File: src/rtl/pipe_dest_tracker.sv
// Destination-register tracker for the EX/MEM/WB pipeline registers.
// Publishes per-stage dest/wreg/m2reg for forwarding, detects load-use
// hazards (stall plus EX bubble) and counts retired instructions.
module pipe_dest_tracker #(
  parameter int unsigned REG_W = 5,
  parameter int unsigned CNT_W = 16
) (
  input  logic             clk,
  input  logic             reset,
  input  logic             dvalid,
  input  logic             dwreg,
  input  logic             dm2reg,
  input  logic             dwmem,
  input  logic             dregrt,
  input  logic [REG_W-1:0] drs,
  input  logic [REG_W-1:0] drt,
  input  logic [REG_W-1:0] drd,
  output logic [REG_W-1:0] edestReg,
  output logic             ewreg,
  output logic             em2reg,
  output logic [REG_W-1:0] mdestReg,
  output logic             mwreg,
  output logic             mm2reg,
  output logic [REG_W-1:0] wdestReg,
  output logic             wwreg,
  output logic             wm2reg,
  output logic             stall,
  output logic             pc_we,
  output logic             ifid_we,
  output logic [CNT_W-1:0] retire_cnt
);

  logic [REG_W-1:0] ddest_c;
  logic             dw_c;
  logic             uses_rt_c;
  logic             stall_c;

  logic [REG_W-1:0] e_dest_q, e_dest_d;
  logic             e_wreg_q, e_wreg_d;
  logic             e_m2reg_q, e_m2reg_d;
  logic             e_valid_q, e_valid_d;

  logic [REG_W-1:0] m_dest_q, m_dest_d;
  logic             m_wreg_q, m_wreg_d;
  logic             m_m2reg_q, m_m2reg_d;
  logic             m_valid_q, m_valid_d;

  logic [REG_W-1:0] w_dest_q, w_dest_d;
  logic             w_wreg_q, w_wreg_d;
  logic             w_m2reg_q, w_m2reg_d;
  logic             w_valid_q, w_valid_d;

  logic [CNT_W-1:0] cnt_q, cnt_d;

  // ID decode: destination select, $0 write suppression, rt usage, load-use hazard
  always_comb begin
    ddest_c   = dregrt ? drt : drd;
    dw_c      = dvalid & dwreg & (ddest_c != '0);
    uses_rt_c = ~dregrt | dwmem;
    stall_c   = dvalid & e_wreg_q & e_m2reg_q & (e_dest_q != '0) &
                ((e_dest_q == drs) | (uses_rt_c & (e_dest_q == drt)));
  end

  // Next-state: EX takes ID or a bubble, MEM/WB shift freely, counter saturates
  always_comb begin
    e_dest_d  = '0;
    e_wreg_d  = 1'b0;
    e_m2reg_d = 1'b0;
    e_valid_d = 1'b0;
    if (dvalid && !stall_c) begin
      e_dest_d  = ddest_c;
      e_wreg_d  = dw_c;
      e_m2reg_d = dm2reg;
      e_valid_d = 1'b1;
    end

    m_dest_d  = e_dest_q;
    m_wreg_d  = e_wreg_q;
    m_m2reg_d = e_m2reg_q;
    m_valid_d = e_valid_q;

    w_dest_d  = m_dest_q;
    w_wreg_d  = m_wreg_q;
    w_m2reg_d = m_m2reg_q;
    w_valid_d = m_valid_q;

    cnt_d = cnt_q;
    if (w_valid_q && (cnt_q != '1)) begin
      cnt_d = cnt_q + CNT_W'(1);
    end
  end

  // Pipeline and counter registers with synchronous reset
  always_ff @(posedge clk) begin
    if (reset) begin
      e_dest_q  <= '0;
      e_wreg_q  <= 1'b0;
      e_m2reg_q <= 1'b0;
      e_valid_q <= 1'b0;
      m_dest_q  <= '0;
      m_wreg_q  <= 1'b0;
      m_m2reg_q <= 1'b0;
      m_valid_q <= 1'b0;
      w_dest_q  <= '0;
      w_wreg_q  <= 1'b0;
      w_m2reg_q <= 1'b0;
      w_valid_q <= 1'b0;
      cnt_q     <= '0;
    end else begin
      e_dest_q  <= e_dest_d;
      e_wreg_q  <= e_wreg_d;
      e_m2reg_q <= e_m2reg_d;
      e_valid_q <= e_valid_d;
      m_dest_q  <= m_dest_d;
      m_wreg_q  <= m_wreg_d;
      m_m2reg_q <= m_m2reg_d;
      m_valid_q <= m_valid_d;
      w_dest_q  <= w_dest_d;
      w_wreg_q  <= w_wreg_d;
      w_m2reg_q <= w_m2reg_d;
      w_valid_q <= w_valid_d;
      cnt_q     <= cnt_d;
    end
  end

  assign edestReg   = e_dest_q;
  assign ewreg      = e_wreg_q;
  assign em2reg     = e_m2reg_q;
  assign mdestReg   = m_dest_q;
  assign mwreg      = m_wreg_q;
  assign mm2reg     = m_m2reg_q;
  assign wdestReg   = w_dest_q;
  assign wwreg      = w_wreg_q;
  assign wm2reg     = w_m2reg_q;
  assign stall      = stall_c;
  assign pc_we      = ~stall_c;
  assign ifid_we    = ~stall_c;
  assign retire_cnt = cnt_q;

endmodule

File: config.mk
export PLATFORM = asap7
export DESIGN_NAME = pipe_dest_tracker
export DESIGN_NICKNAME = d
export VERILOG_FILES = /design/src/rtl/pipe_dest_tracker.sv
export SDC_FILE = /design/constraint.sdc
export NUM_CORES = 1
export LEC_CHECK = 0
export BUFFER_PORTS_ARGS = -buffer_cell BUFx2_ASAP7_75t_R
export CAP_MARGIN = 20
export CORE_MARGIN = 1
export CORE_UTILIZATION = 40
export CORNER = TC
export CTS_CLUSTER_DIAMETER = 30
export CTS_CLUSTER_SIZE = 14
export DETAILED_ROUTE_END_ITERATION = 16
export PLACE_DENSITY = 0.66
export SYNTH_ARGS = -nofsm -noshare
export SYNTH_HDL_FRONTEND = slang
export SYNTH_SLANG_ARGS = --single-unit
File: constraint.sdc
# times in ps, capacitances in fF
create_clock -name clk -period 730 [get_ports clk]
set_clock_uncertainty 10 [all_clocks]
set_input_delay 146 -clock clk [delete_from_list [all_inputs] [get_ports clk]]
set_output_delay 146 -clock clk [all_outputs]
set_load 1 [all_outputs]
=== Yosys cells after proc, flatten, opt, wreduce, memory -nomap -nowiden ===
Cells that the tools add are included.

* $add $sub $neg: 1
* Equal/unequal tests: 3
* Mux-type cells: 2
* Bitwise operators: 12
* Reductions and logical operators: 6

{| class="wikitable"
|+ Operators by type and width
! kind !! count
|-
| 16-bit by 1-bit adder with 16-bit output (second input constant) || 1
|-
| 16-bit != test (second input constant) || 1
|-
| 5-bit equality test || 2
|-
| 5-bit nonzero test || 2
|-
| 1-bit AND || 7
|-
| 5-bit two-way mux || 1
|-
| 1-bit NOT || 3
|-
| 1-bit logical AND || 2
|-
| 1-bit bitwise OR || 2
|-
| 2-bit OR reduction || 1
|-
| 1-bit zero test || 1
|-
| 1-bit two-way mux || 1
|}

* Register bits: 40
* Input bits: 22
* Output and inout port bits: 40
* Logic and storage cells: 37

=== Longest topological paths before layout ===
Gate-level depths: netlist of the first run.

* Word-level depth: 9
* Depth in mapped cells: 6
* Depth with buffers taken out: 5

=== Least setup slack after synthesis of the first run ===
Ideal clock, no wire load.

* Path kind: in2out
* From: input port drt[2]
* To: output port pc_we
* Data arrival time: 309.6 ps
* Data required time: 574.0 ps
* Path slack: 264.4 ps
* Stages on the path: 6
* Buffers on the path: 2
* Path through: XOR2x2 > AND4x1 > AOI21x1 > OR5x1 > BUFx6f > BUFx2

* Cells in the longest elaborated chain, start to end: 5

{| class="wikitable"
|+ RTL lines
! item !! line !! source
|-
| start, declared || 16 || <nowiki>input logic [REG_W-1:0] drt,</nowiki>
|-
| 5-bit equality test || 61 || <nowiki>((e_dest_q == drs) | (uses_rt_c & (e_dest_q == drt)));</nowiki>
|-
| 1-bit AND || 61 ||
|-
| 1-bit bitwise OR || 61 ||
|-
| 1-bit AND || 60 || <nowiki>stall_c = dvalid & e_wreg_q & e_m2reg_q & (e_dest_q != '0) &</nowiki>
|-
| 1-bit NOT || -- ||
|-
| end, declared || 28 || <nowiki>output logic pc_we,</nowiki>
|}

Every way passes these cells.

=== Worst setup path after layout of the first run ===
* From: input port drs[2]
* To: output port stall

* Cells in the longest elaborated chain, start to end: 3

{| class="wikitable"
|+ RTL lines
! item !! line !! source
|-
| start, declared || 15 || <nowiki>input logic [REG_W-1:0] drs,</nowiki>
|-
| 5-bit equality test || 61 ||
|-
| 1-bit bitwise OR || 61 ||
|-
| 1-bit AND || 60 ||
|-
| end, declared || 27 || <nowiki>output logic stall,</nowiki>
|}

Every way passes these cells.

==> results of run 1 <==
-- registers in the layout, indices dropped and copies added (netlist names), 5 cells and up --
register,count
edestReg,5
mdestReg,5
retire_cnt,16
wdestReg,5
-- path summary, 6_finish.rpt --
path                             startpoint   endpoint  slack (ps)  depth (start not counted)
worst min-delay path              m_valid_q  w_valid_q          35                          1
worst max register to register  edestReg[0]      ewreg         419                          5
worst min register to register    m_valid_q  w_valid_q          35                          1
worst max-delay path                 drs[2]      stall         218                          7
-- kinds of logic (layout without fill, tap and decap cells) --
| family | after synthesis | after routing | share of synthesized area |
|---|---|---|---|
| DFF | 40 | 40 | 0.462 |
| xor gates and xnor gates | 13 | 13 | 0.0867 |
| buffers and inverters | 49 | 112 | 0.0954 |
| and+or+nand+nor | 67 | 67 | 0.246 |
| AOI/OAI and AO/OA | 26 | 26 | 0.110 |
-- per-stage QoR --
step	std cells	setup WS (ps)
6_report	316	218
5_1_grt	316	213
4_1_cts	316	219
3_5_place_dp	308	219
3_3_place_gp	308	221
2_1_floorplan	195	264
-- cell type report --
type / count / area [sq um] / area share
well taps: 58 / 1.69 / 0.0530
multi-input cells: 106 / 11.2 / 0.349
clock buffers: 7 / 1.01 / 0.0315
repair buffers: 61 / 4.45 / 0.139
inverters: 43 / 1.88 / 0.0589
clock inverters: 1 / 0.0729 / 0.00228
flip-flops and latches: 40 / 11.7 / 0.365
-- placed cells by master (no fill, tap or decap), drive strengths merged --
cell,count
AO21,11
AOI21,1
AOI221,1
DFFHQN,40
BUF,68
AND4,1
XOR2,10
OR3,5
NAND2,5
OR5,3
OAI21,4
INV,44
NOR2,19
AND2,10
OR4,7
AND5,2
OA211,7
AND3,12
NOR3,1
XNOR2,3
OR2,2
OA21,2
-- per-layer routing --
layer	vias up	share of wire	track usage
M1	733	-	-
M2	856	0.40	0.119
M3	96	0.43	0.103
M4	44	0.084	0.0273
M5	0	0.079	0.0328
M6	0	0	0
M7	-	0	0
-- report_power, final --
part           switching [mW]  internal [mW]
clock                  0.0223         0.0268
sequential            0.00145         0.0656
combinational         0.00452        0.00602
total                  0.0283         0.0985
-- worst max-delay path: stages --
cell     delay, ps
BUFx2           16
XOR2x1          21
AND5x1          47
AOI21x1         11
OR5x1           74
INVx1           17
BUFx2           22
==> run metrics, run 1 <==
status finished clean; Seq/Total Area, Yosys 0.462; GR Overflow Total 0; Initial Util 0.409; Setup TNS Final 0 ps; RSZ-0062 raised after global routing no; Critical Path RT 574 ps; fin crit share 0.701; M3 WL 190 microns; Hold WS 34.6 ps; Mapped Avg Cell Area 0.129 sq um; pin count of the biggest net entering global routing 19; Die Width 9.94 microns; max capacitance violation total 0; num ports 62; gpl congestion 0.501; # DRC 0; routed wl M4 37 microns; most frequent cell after synthesis INVx1; ys async rst share 0; dpl hpwl 347 microns; Clk pin slew, worst setup/hold paths 38 ps; Slew Limit Fails 0; layout cell share with drive strength beyond 1 0.372; Post-synth top cells INVx1, DFFHQNx1, NOR2x1, AND3x1, AO21x1; DRT Wirelength 441 microns; post-synth top area share 0.462; post-DR vias/cell 5.47; post-synth top area cell DFFHQNx1; largest cells by area after synthesis DFFHQNx1, INVx1, NOR2x1; critical path arrival 356 ps; worst skew pair latency 55 ps; TritonCTS buffer count 5; Syn-to-layout area delta 26.5%; vias in the first global route 1,742; vias 1,729; Detail Route Antenna Nets 0; CP Capture Type output port; area post-placement 30.8 sq um; Core Area 61.7 sq um; CTS tree built; final hold violation count 0; Worst VDD drop 1.31 mV; Max FO, Critical Path 11; root buf cell BUFx2; Setup Buffers After CTS 0; Slew @ Worst Pin 116 ps; Syn. warnings 1; Min Clock Period, post-route 512 ps; Port Buffer Count 61; Ant. Diodes 0; Cell Area, Synth 25.2 sq um; pwr dens 3970 mW/mm^2; top_reg_cell synth DFFHQNx1; Hold/Removal Path Class register to register; Synth Net Count 217; DIE HEIGHT 9.94 microns; Max Buffers Root-to-Sink 2; Util after Layout 0.517; post-synth cell types 25; die footprint 98.8 sq um; aggregate global-route resource usage 0.0571; Max Freq 1950 MHz; H-tree depth 2; # resized after CTS 0; Post-CTS Hold Buffers 0; synthesized instance count 195; Max-slew headroom 0.638; cell area after layout 31.9 sq um; M2 Routed Length 178 microns; row count 29; Setup CP Type primary input to output port; Routed WL per cell 1.40 microns; FILL cells 350; synthesis-stage register bit count 40; startpoint types primary input; global-route wire length before repair 731 microns; initial DRC count 14; TritonRoute pass-1 iters 2; TritonCTS Sinks 40; endpoints failing setup 0; fin nets 279; leak pwr 28.6 nW; total power 0.127 mW
No activity file was read; power rests on OpenSTA's default activity.
==> inputs of run 2 (changes only) <==
--- a/config.mk
+++ b/config.mk
@@ -5,6 +5,7 @@
 export SDC_FILE = /design/constraint.sdc
 export NUM_CORES = 1
 export LEC_CHECK = 0
+export ABC_AREA = 1
 export BUFFER_PORTS_ARGS = -buffer_cell BUFx2_ASAP7_75t_R
 export CAP_MARGIN = 20
 export CORE_MARGIN = 1
@@ -13,7 +14,6 @@
 export CTS_CLUSTER_DIAMETER = 30
 export CTS_CLUSTER_SIZE = 14
 export DETAILED_ROUTE_END_ITERATION = 16
-export PLACE_DENSITY = 0.66
 export SYNTH_ARGS = -nofsm -noshare
 export SYNTH_HDL_FRONTEND = slang
 export SYNTH_SLANG_ARGS = --single-unit
==> constraint.sdc (replaced) <==
# times in ps, capacitances in fF
create_clock -name clk -period 510 [get_ports clk]
set_clock_uncertainty 10 [all_clocks]
set_input_delay 102 -clock clk [delete_from_list [all_inputs] [get_ports clk]]
set_output_delay 102 -clock clk [all_outputs]
set_load 1 [all_outputs]
==> run metrics, run 2 <==
status finished clean; # DRC 0; Core Area 72.3 sq um; max capacitance violation total 0; Port Buffer Count 61; beginning of the critical path edestReg[4]; reg2reg end retire_cnt[2]; most frequent cell after synthesis INVx1; Routed WL per cell 1.37 microns; H-tree depth 2; leak pwr 31.2 nW; synthesis-stage register bit count 40; DRT Wirelength 501 microns; max incr delay on CP 76 ps; Hold/Removal Path Class register to register; Max-slew headroom 0.577; top_reg_cell synth DFFHQNx1; pwr dens 5010 mW/mm^2; final hold violation count 0; root buf cell BUFx2; post-synth top area cell DFFHQNx1; Setup TNS Final 0 ps; Post-synth top cells INVx1, DFFHQNx1, NOR2x1, NAND2x1, AOI21x1; Top Family by Delay on Critical Path flip-flops; Max FO, Critical Path 4; vias 1,899; Max Freq 2530 MHz; R2R cell count 8; Worst VDD drop 1.40 mV; pin count of the biggest net entering global routing 23; critical path arrival 283 ps; vias in the first global route 1,852; total power 0.187 mW; Setup Buffers After CTS 0; Slew Limit Fails 0; die footprint 115 sq um; TritonRoute pass-1 iters 2; CP Depth 6; reg-to-reg startpoint retire_cnt[0]; endpoints failing setup 0; worst-path cell chain XNOR2x2 -> OR3x1 -> OR3x1 -> AOI21x1 -> INVx1 -> BUFx2; gpl congestion 0.524; ys async rst share 0; max reg flops 16; Ant. Diodes 0; commonest non-fill, non-tap cell in the layout BUFx2; post-synth top area share 0.384; Worst path slowest cell DFFHQNx1; Worst path most repeated cell OR3x1; fin nets 324; Syn-to-layout area delta 23.0%; GR Overflow Total 0; # resized after CTS 0; Detail Route Antenna Nets 0; Min Clock Period, post-route 395 ps; Slew @ Worst Pin 135 ps; Util after Layout 0.516; TritonCTS Sinks 40; post-synth cell types 25; fin crit share 0.774; Clk pin slew, worst setup/hold paths 40 ps; global-route wire length before repair 820 microns; Critical Path RT 398 ps; TritonCTS buffer count 5; r2r setup slk 157 ps; Mapped Avg Cell Area 0.128 sq um; Cell Area, Synth 30.4 sq um; Initial Util 0.420; hold_sp mwreg; DIE HEIGHT 10.7 microns; Seq/Total Area, Yosys 0.384; post-DR vias/cell 5.20; startpoint types register; Syn. warnings 1; synthesized instance count 238; CP Capture Type output port; largest cells by area after synthesis DFFHQNx1, NOR2x1, INVx1; initial DRC count 29; layout cell share with drive strength beyond 1 0.350; CTS tree built; Setup CP Type register to output port; commonest non-fill, non-tap cells in the layout BUFx2, INVx1, DFFHQNx1, NOR2x1, NAND2x1; Worst Path Buf+Inv 2; dpl hpwl 414 microns; Die Width 10.7 microns; Post-CTS Hold Buffers 0; Worst Setup EP ifid_we; aggregate global-route resource usage 0.0572; worst skew pair latency 54 ps; row count 31; Synth Net Count 260; RSZ-0062 raised after global routing no; Max Buffers Root-to-Sink 2; num ports 62
==> run 2: changes by cell type in the layout (fill, tap and decap cells not counted), moves of 8 or more <==
cell	delta
AOI21x1	+14
OAI21x1	+8
NOR2x1	+13
INVx1	+8
NAND2x1	+17
==> run 2: per-layer routing <==
layer / routed length (microns) / global-route usage / up-vias
M1: - / - / 841
M2: 217 / 0.129 / 941
M3: 204 / 0.0951 / 79
M4: 41 / 0.0267 / 38
M5: 37 / 0.0338 / 0
M6: 0 / 0 / 0
M7: 0 / 0 / -
==> run 2: area by class of cell <==
class                   count  area [sq um]
multi-input cells         140          15.9
repair buffers             63          4.62
clock inverters             1        0.0729
well taps                  62          1.81
fillers                   434          35.0
flip-flops and latches     40          11.7
inverters                  52          2.29
clock buffers               7          1.01
==> run 2: metrics by stage <==
| stage | setup WS, ps | instance area, sq um | hold WS [ps] | std cells |
|---|---|---|---|---|
| after floorplan | 115 | 30.4 | 37.7 | 238 |
| after global placement | 120 | 36.3 | 39.3 | 357 |
| after detailed placement | 116 | 36.3 | 39.3 | 357 |
| after CTS | 112 | 37.3 | 38.1 | 365 |
| after global routing | 99.7 | 37.3 | 39.0 | 365 |
| final | 115 | 37.3 | 37.4 | 365 |
==> run 2: worst min path at each step <==
stage                            to  slack, ps  cells after the start
after floorplan           w_valid_q         38                      1
after global placement    m_valid_q         39                      1
after detailed placement  w_valid_q         39                      1
after CTS                    mm2reg         38                      1
after global routing      m_valid_q         39                      1
final                         wwreg         37                      1
==> run 2: cells by family after synthesis <==
logic type / Yosys count / share of synthesized area
AOI/OAI and AO/OA: 33 / 0.125
buffers and inverters: 58 / 0.0927
DFF: 40 / 0.384
and+or+nand+nor: 91 / 0.313
xor gates and xnor gates: 16 / 0.0845
==> run 2: power breakdown <==
part,switching (mW),internal (mW)
sequential,0.00195,0.0941
clock,0.0317,0.0384
combinational,0.0103,0.0106
==> inputs of run 3 (changes only) <==
--- a/config.mk
+++ b/config.mk
@@ -14,6 +14,7 @@
 export CTS_CLUSTER_DIAMETER = 30
 export CTS_CLUSTER_SIZE = 14
 export DETAILED_ROUTE_END_ITERATION = 16
+export PLACE_DENSITY = 0.67
 export SYNTH_ARGS = -nofsm -noshare
 export SYNTH_HDL_FRONTEND = slang
 export SYNTH_SLANG_ARGS = --single-unit
==> constraint.sdc (replaced) <==
# times in ps, capacitances in fF
create_clock -name clk -period 340 [get_ports clk]
set_clock_uncertainty 10 [all_clocks]
set_input_delay 68 -clock clk [delete_from_list [all_inputs] [get_ports clk]]
set_output_delay 68 -clock clk [all_outputs]
set_load 1 [all_outputs]
==> run metrics, run 3 (synthesized netlist as in run 2, its figures left out) <==
Finished Layout Cells 372; r2r setup slk 31 ps; switching pwr 0.0696 mW; Worst Setup EP ifid_we; pwr dens 7250 mW/mm^2; vias 1,968; vias in the first global route 1,952; root buf cell BUFx2; Slew @ Worst Pin 101 ps; max incr delay on CP 76 ps; gpl congestion 0.545; TritonRoute pass-1 iters 2; Max Freq 2760 MHz; final hold violation count 0; global-route wire length before repair 849 microns; Internal Power 0.206 mW; commonest non-fill, non-tap cells in the layout BUFx2, INVx1, DFFHQNx1, NOR2x1, NAND2x1; TritonCTS Sinks 40; worst-path cell chain XNOR2x2 -> OR3x1 -> OR3x1 -> AOI21x1 -> INVx1 -> BUFx3; Top Family by Delay on Critical Path flip-flops; commonest non-fill, non-tap cell in the layout BUFx2; Setup WS pre-CTS 28.5 ps; die footprint 115 sq um; Initial Util 0.420; CP Capture Type output port; startpoint types register; beginning of the critical path edestReg[4]; combinational share of power 0.121; CP Depth 6; Worst Path Buf+Inv 2; fin nets 331; worst skew pair latency 56 ps; Setup CP Type register to output port; Worst path most repeated cell OR3x1; H-tree depth 2; power share of the sequential group 0.522; Worst VDD drop 1.67 mV; clock power share 0.357; post-DR vias/cell 5.29; initial DRC count 48; Routed WL per cell 1.35 microns; DRT Wirelength 503 microns; Final WS setup -22.7 ps; Max FO, Critical Path 4; failing checks negative setup slack; RSZ-0062 raised after global routing yes; num ports 62; dpl hpwl 418 microns; Clk pin slew, worst setup/hold paths 40 ps; Die Width 10.7 microns; row count 31; endpoints failing setup 3; GR Overflow Total 0; Hold/Removal Path Class primary input to register; Slew Limit Fails 0; Core Area 72.3 sq um; max reg flops 16; Syn-to-layout area delta 25.0%; placed cell count 360; Max-slew headroom 0.685; Post-CTS Hold Buffers 0; R2R cell count 9; status complete, but fails checks; aggregate global-route resource usage 0.0582; reg-to-reg startpoint retire_cnt[0]; DIE HEIGHT 10.7 microns; Detail Route Antenna Nets 0; Max Buffers Root-to-Sink 2; Sw Ratio 0.253; Critical Path RT 262 ps; # DRC 0; TritonCTS buffer count 5; Ant. Diodes 0; fin crit share 1.07; reg2reg end retire_cnt[12]; CTS tree built; Port Buffer Count 61; Worst path slowest cell DFFHQNx1; total power 0.275 mW; leak pwr 32.4 nW; critical path arrival 285 ps; pin count of the biggest net entering global routing 22; Min Clock Period, post-route 363 ps; max capacitance violation total 0; layout cell share with drive strength beyond 1 0.365; Setup TNS Final -56.2 ps
-- run 3: layout make-up --
type | instances | area, sq um
well taps | 62 | 1.81
fillers | 394 | 34.4
multi-input cells | 140 | 15.9
clock inverters | 2 | 0.190
inverters | 52 | 2.29
clock buffers | 6 | 0.802
flip-flops and latches | 40 | 11.7
repair buffers | 70 | 5.32
-- run 3: power groups by stage --
| stage | registers, mW | logic, mW | clock network (mW) |
|---|---|---|---|
| after global routing | 0.144 | 0.0352 | 0.104 |
| after global placement | 0.150 | 0.0324 | 0 |
| after floorplan | 0.150 | 0.0227 | 0 |
| after CTS | 0.144 | 0.0337 | 0.100 |
| after detailed placement | 0.150 | 0.0325 | 0 |
| final | 0.144 | 0.0334 | 0.0982 |
-- run 3: how the worst min path moves through the flow --
stage | startpoint | end | slack, ps | cells past startpoint
finish | dm2reg | em2reg | 20 | 3
CTS | dm2reg | em2reg | 18 | 3
detailed placement | m_valid_q | w_valid_q | 39 | 1
global route | dm2reg | em2reg | 18 | 3
floorplan | m_valid_q | w_valid_q | 38 | 1
global placement | e_valid_q | m_valid_q | 39 | 1
-- run 3: routing by layer --
metal / GRT usage / vias up / wire, microns
M7: 0 / - / 0
M6: 0 / 0 / 0
M5: 0.0368 / 0 / 41
M4: 0.0209 / 45 / 43
M3: 0.108 / 93 / 225
M2: 0.121 / 975 / 193
M1: - / 855 / -
-- run 3: repair_timing --
action                     in CTS  in global routing
pin swaps                       4                  0
cloned                          0                  0
setup endpoints to repair       3                  3
setup buffers                   4                  0
gates resized for setup         2                  0
-- run 3: per-stage QoR --
stage / hold WS, ps / util / area [sq um]
after floorplan: 37.7 / - / 30.4
after global placement: 39.2 / 0.506 / 36.6
after detailed placement: 39.4 / 0.506 / 36.6
after CTS: 18.4 / 0.525 / 38.0
after global routing: 18.0 / 0.525 / 38.0
final: 19.6 / 0.525 / 38.0
-- run 3: worst register-to-register path, stage by stage (launching register included) --
cell and delay (ps):
DFFHQNx1 78, NOR2x2 30, NAND2x2 29, NOR3x2 25
NAND3x2 27, NOR2x2 21, AOI21x1 17, BUFx6f 29
NAND2x1 14, AOI21x1 13
